`config.mk`:
```
export PLATFORM = asap7
export DESIGN_NAME = lbm_frame_scheduler
export DESIGN_NICKNAME = d
export VERILOG_FILES = /design/src/rtl/lbm_frame_scheduler.sv
export SDC_FILE = /design/constraint.sdc
export NUM_CORES = 1
export LEC_CHECK = 0
export BUFFER_PORTS_ARGS = -buffer_cell BUFx2_ASAP7_75t_R
export CORE_MARGIN = 0.75
export CORE_UTILIZATION = 48
export CORNER = BC
export CTS_CLUSTER_SIZE = 24
export DETAILED_ROUTE_END_ITERATION = 10
export GPL_ROUTABILITY_DRIVEN = 0
export GPL_TIMING_DRIVEN = 0
export HOLD_SLACK_MARGIN = 12.0
export PLACE_DENSITY = 0.85
export SYNTH_ARGS = -nofsm -noshare
export SYNTH_HDL_FRONTEND = slang
export SYNTH_SLANG_ARGS = --single-unit
```
`constraint.sdc`:
```
# times in ps, capacitances in fF
create_clock -name m00_axis_aclk -period 240 [get_ports m00_axis_aclk]
set_input_delay 48 -clock m00_axis_aclk [delete_from_list [all_inputs] [get_ports m00_axis_aclk]]
set_output_delay 48 -clock m00_axis_aclk [all_outputs]
set_load 0.5 [all_outputs]
```
`src/rtl/lbm_frame_scheduler.sv`:
```
`default_nettype none
// ============================================================================
// Module      : lbm_frame_scheduler
// Description : Hands the shared BRAM port back and forth between the LBM
//               solver and the stream readout, one iteration at a time.
//               Optional decimation is enabled with the macro FRAME_DECIM_EN.
// Revision    : 1.0 - initial release
// ============================================================================
module lbm_frame_scheduler #(
  parameter int ADDRESS_WIDTH = 12,
  parameter int ITER_WIDTH    = 16,
  parameter int DECIM         = 4
) (
  input  logic                     m00_axis_aclk,
  input  logic                     m00_axis_aresetn,
  input  logic                     run,
  input  logic [ITER_WIDTH-1:0]    num_iters,
  input  logic                     stop,
  output logic                     solver_start,
  input  logic                     solver_done,
  input  logic [ADDRESS_WIDTH-1:0] solver_addr,
  input  logic                     solver_we,
  input  logic [ADDRESS_WIDTH-1:0] rd_addr,
  output logic [ADDRESS_WIDTH-1:0] bram_addr,
  output logic                     bram_we,
  output logic                     chunk_transfer_ready,
  output logic                     frame_ready,
  input  logic                     s_tvalid,
  input  logic                     s_tready,
  input  logic                     s_tlast,
  output logic                     busy,
  output logic [ITER_WIDTH-1:0]    iter_count,
  output logic [15:0]              frames_sent,
  output logic                     err
);

`ifdef FRAME_DECIM_EN
  localparam logic c_decim_en = 1'b1;
`else
  localparam logic c_decim_en = 1'b0;
`endif
  localparam logic [ITER_WIDTH-1:0] c_decim = ITER_WIDTH'(DECIM);

  typedef enum logic [1:0] {
    S_IDLE  = 2'd0,
    S_START = 2'd1,
    S_SOLVE = 2'd2,
    S_DRAIN = 2'd3
  } state_t;

  state_t                  r_state;
  state_t                  w_state_next;
  logic [ITER_WIDTH-1:0]   r_limit;
  logic                    r_stop_pend;

  logic                    w_run_ok;
  logic                    w_done_ok;
  logic                    w_tlast_beat;
  logic                    w_last_ok;
  logic                    w_stop_eff;
  logic                    w_stream;
  logic                    w_err_evt;
  logic [ITER_WIDTH-1:0]   w_iter_inc;

  assign w_run_ok     = run && (num_iters != '0) && (r_state == S_IDLE);
  assign w_done_ok    = solver_done && (r_state == S_SOLVE);
  assign w_tlast_beat = s_tvalid && s_tready && s_tlast;
  assign w_last_ok    = w_tlast_beat && (r_state == S_DRAIN);
  assign w_iter_inc   = iter_count + ITER_WIDTH'(1);
  // A stop arriving together with the boundary event still counts for that boundary.
  assign w_stop_eff   = r_stop_pend || stop;

  assign w_stream = !c_decim_en
                 || ((w_iter_inc % c_decim) == '0)
                 || (w_iter_inc == r_limit)
                 || w_stop_eff;

  assign w_err_evt = (solver_done && (r_state != S_SOLVE))
                  || (solver_we && !chunk_transfer_ready)
                  || (w_tlast_beat && (r_state != S_DRAIN));

  assign bram_addr = chunk_transfer_ready ? solver_addr : rd_addr;
  assign bram_we   = solver_we && chunk_transfer_ready;

  always_comb begin
    w_state_next = r_state;
    case (r_state)
      S_IDLE:  if (w_run_ok) w_state_next = S_START;
      S_START: w_state_next = S_SOLVE;
      S_SOLVE: begin
        if (w_done_ok) begin
          if (w_stream)
            w_state_next = S_DRAIN;
          else if ((w_iter_inc < r_limit) && !w_stop_eff)
            w_state_next = S_START;
          else
            w_state_next = S_IDLE;
        end
      end
      S_DRAIN: begin
        if (w_last_ok) begin
          if ((iter_count < r_limit) && !w_stop_eff)
            w_state_next = S_START;
          else
            w_state_next = S_IDLE;
        end
      end
      default: w_state_next = S_IDLE;
    endcase
  end

  // Outputs are registered from the next state so they line up with r_state.
  always_ff @(posedge m00_axis_aclk or negedge m00_axis_aresetn) begin
    if (!m00_axis_aresetn) begin
      r_state              <= S_IDLE;
      r_limit              <= '0;
      r_stop_pend          <= 1'b0;
      iter_count           <= '0;
      frames_sent          <= '0;
      err                  <= 1'b0;
      solver_start         <= 1'b0;
      chunk_transfer_ready <= 1'b0;
      frame_ready          <= 1'b0;
      busy                 <= 1'b0;
    end else begin
      r_state              <= w_state_next;
      solver_start         <= (w_state_next == S_START);
      chunk_transfer_ready <= (w_state_next == S_START) || (w_state_next == S_SOLVE);
      frame_ready          <= (w_state_next == S_DRAIN);
      busy                 <= (w_state_next != S_IDLE);

      if (r_state == S_IDLE)
        r_stop_pend <= 1'b0;
      else if (stop)
        r_stop_pend <= 1'b1;

      if (w_run_ok) begin
        r_limit    <= num_iters;
        iter_count <= '0;
      end else if (w_done_ok) begin
        iter_count <= w_iter_inc;
      end

      if (w_last_ok)
        frames_sent <= frames_sent + 16'd1;

      err <= (err && !w_run_ok) || w_err_evt;
    end
  end

endmodule
`default_nettype wire

```
==> key figures <==
STA
  – Max Transition Viols Final: 0
  – Worst Hold Slack: 14.9 ps
  – Setup TNS: 0 ps
  – Peak Freq: 4250 MHz
  – Clk_skew: 7.28 ps
  – Rel. slew slack: 42.7%
  – Fin crit share: 98.1%
  – Final setup margin: 4.64 ps
  – Slew @ Worst Pin: 184 ps
  – Final setup violation count: 0
  – RSZ-0062 raised after global routing: yes
  – Final hold vios: 0
  – Min Clock Period, post-route: about 240 ps

Critical path
  – Family with the most delay on the worst path: simple AND/OR/NAND/NOR gates
  – CP endpoint kind: flip-flop
  – Most used cell, CP: OR4x1
  – Crit path buffers/inverters: 0
  – Worst Setup Start Kind: flip-flop
  – Required @ worst endpoint: 274 ps
  – Slowest stage delay, CP: between 40 and 50 ps
  – Critical path cell sequence: OR4x1 > OR4x1 > OR5x1 > OR3x1 > XNOR2x1 > AND2x4
  – Setup Crit Path Kind: flip-flop to flip-flop
  – Worst EP arrival: 269 ps
  – Slowest-stage cell, CP: DFFASRHQNx1
  – Crit-path max FO: 4

Finish
  – Ratio of cells with drive above 1 in the final layout: 44.7%
  – Final net count: 551
  – Finished Layout Cells: 573
  – Design area: 60.0 um^2
  – Synthesis-to-layout area growth: 30.7%
  – N_diodes: 0
  – Fill cells: just over 500

Synth
  – Yosys warning count: 1
  – Avg Cell Area, Syn: 0.143 um^2
  – Most frequent cells after synthesis: 56 x DFFASRHQNx1, 53 x INVx1, 33 x AND2x2
  – Synth area leaders: DFFASRHQNx1 46%, XNOR2x2 7.7%, AND2x2 6.3%
  – Top cell type's share of synthesized area: 46.3%
  – Cell Area, Synth: 45.9 um^2
  – Gate Count Post-Synth: about 320
  – Synth Register Bits: 56
  – Ys flop type: DFFASRHQNx1
  – Most common cell in the synthesized netlist: DFFASRHQNx1
  – Largest area contributor in the netlist: DFFASRHQNx1
  – Async SR Flop Fraction: 100%
  – Number of distinct library cells after synthesis: 32
  – Seq/Total Area, Yosys: 46.3%

Place
  – Pre-CTS setup slack: -5.40 ps
  – Post-DP HPWL: 726 um
  – Post-DP Area: ~57 um^2
  – Placed cell count: 544
  – Port Buffer Count: 98

Global routing
  – GRT Overall Usage: 9.22%
  – Vias in the first global route: 3,471
  – Largest net degree at the start of global routing: 57
  – Global-route wire length before repair: 1.53 mm
  – Congestion Overflow GR: 0

Power and ir drop
  – Lkg Pwr: 31.8 nW
  – Pwr Density: around 27,000 nW/um^2
  – Peak VDD IR: 7.23 mV

Drt
  – Routed Antenna Nets: 0
  – 1st-iter DRT viols: 74
  – Vias per inst: 6.20
  – Pre-antenna DRT Iters: 4
  – WL/cell: 1.65 um
  – Via Count: 3,552
  – Drc violations: 0
  – Routed wire length: 947 um

Die
  – Core ar.: 91.9 um^2
  – Die area: 127 um^2
  – Die Span X: between 10 and 15 um
  – Die H: approximately 11 um
  – Row count: 35
  – Top Ports: 99
  – Initial Utilization: 50.0%

Clock tree
  – Max Buffers Root-to-Sink: 2
  – CTS buffer count: 5
  – CTS tree: done
  – Clock Latency Late Sink: between 40 and 50 ps
  – Clock transition at the registers of the reported paths: about 40 ps
  – Clk root buf: BUFx2
  – Max H-tree Level: 2
  – Clock sink count: 56

Run
  – Total of max-cap violations: 0

Run status
  – Status: complete, no violations

Hold path
  – Worst hold path type: primary input to flip-flop
-- placed cells by master, fill, tap and decap left out --
cell         netlist  layout
BUFx2             10     123
DFFASRHQNx1       56      56
TIEHIx1            1      56
INVx1             53      53
AND2x2            33      33
AO21x1            27      27
XNOR2x2           22      22
NAND2x1           21      21
OR3x1             15      15
AND3x1            12      12
BUFx3              0      11
OA21x2            10      10
OAI21x1            9       9
OR5x1              7       7
OR4x1              7       6
OR2x2              6       6
NOR2x1             5       5
OA211x2            4       4
AO22x1             4       4
XOR2x2             2       2
AO221x1            2       2
OA222x2            2       2
MAJx2              2       2
OA22x2             2       2
INVx5              0       2
AO222x2            1       1
AOI211x1           1       1
OA221x2            1       1
NAND3x1            1       1
OA31x2             1       1
AO32x1             1       1
OR4x2              0       1
XNOR2x1            1       1
AND2x4             1       1
AOI21x1            1       1
BUFx12             0       1
-- through the flow --
step / total power, mW / util, %
after floorplan: 1.21 / -
after global placement: 1.39 / 62.6
after detailed placement: 1.41 / 62.6
after CTS: 1.62 / 64.2
after global routing: 1.69 / 65.3
final: 1.62 / 65.3
-- sequential cells by signal, indices dropped and copies added, names as in the netlist --
register              cells
r_stop_pend               1
r_limit                  16
solver_start              1
frame_ready               1
frames_sent              16
iter_count               16
err                       1
busy                      1
chunk_transfer_ready      1
r_state                   2
-- repair_timing --
item | CTS | global route
endpoints found under the hold margin | 1 | 11
pin swaps | 0 | 1
setup buffers | 7 | 2
setup endpoints to repair | 3 | 2
hold buffers | 1 | 11
resized for setup | 1 | 2
-- cell families after synthesis --
kind of cell	share of synthesized area (%)
other	0.0953
AND/OR/NAND/NOR	21.5
flip-flops	46.3
buffers and inverters	6.64
adder cells (fa/ha/maj)	0.572
AO/OA/AOI/OAI	16.1
XOR/XNOR	8.77
-- routing by layer --
layer  vias to the layer above  wire length (um)  part of all wire, %  global-route usage, %
M1                        1362                 -                    -                      -
M2                        1891               323                   34                   20.3
M3                         244               474                   50                   19.4
M4                          55               109                   12                   2.91
M5                           0                40                  4.2                   2.38
M6                           0                 0                    0                      0
M7                           -                 0                    0                      0
-- final timing paths --
check                                                from                         end  slack, ps  depth (start not counted)
worst min register to register              err$_DFF_PN0_               err$_DFF_PN0_         50                          2
worst max-delay path            iter_count[7]$_DFFE_PN0P_  iter_count[15]$_DFFE_PN0P_          5                          6
worst min-delay path                        num_iters[12]     r_limit[12]$_DFFE_PN0P_         15                          2
worst max register to register  iter_count[7]$_DFFE_PN0P_  iter_count[15]$_DFFE_PN0P_          5                          6
min in group asynchronous                m00_axis_aresetn     r_limit[15]$_DFFE_PN0P_         35                          1
max in group asynchronous                m00_axis_aresetn   iter_count[0]$_DFFE_PN0P_        168                          1
-- cell type report --
cell class / count / area (um^2) / share of cell area [%]
multi-input cells: 201 / 21.6 / 36.0
flip-flops and latches: 56 / 21.2 / 35.4
repair buffers: 119 / 8.81 / 14.7
tie cells: 56 / 2.45 / 4.08
inverters: 53 / 2.32 / 3.86
well taps: 70 / 2.04 / 3.40
plain buffers: 10 / 0.758 / 1.26
clock buffers: 6 / 0.598 / 0.997
clock inverters: 2 / 0.204 / 0.340
-- report_power, final --
group          total [mW]  leakage [nW]  internal (mW)  switching [mW]
Clock               0.187         0.609         0.0658           0.122
Sequential          0.603          6.45          0.493           0.110
Combinational       0.833          24.7          0.497           0.336
Total                1.62          31.8           1.06           0.568
(Power assumes the default switching activity.)
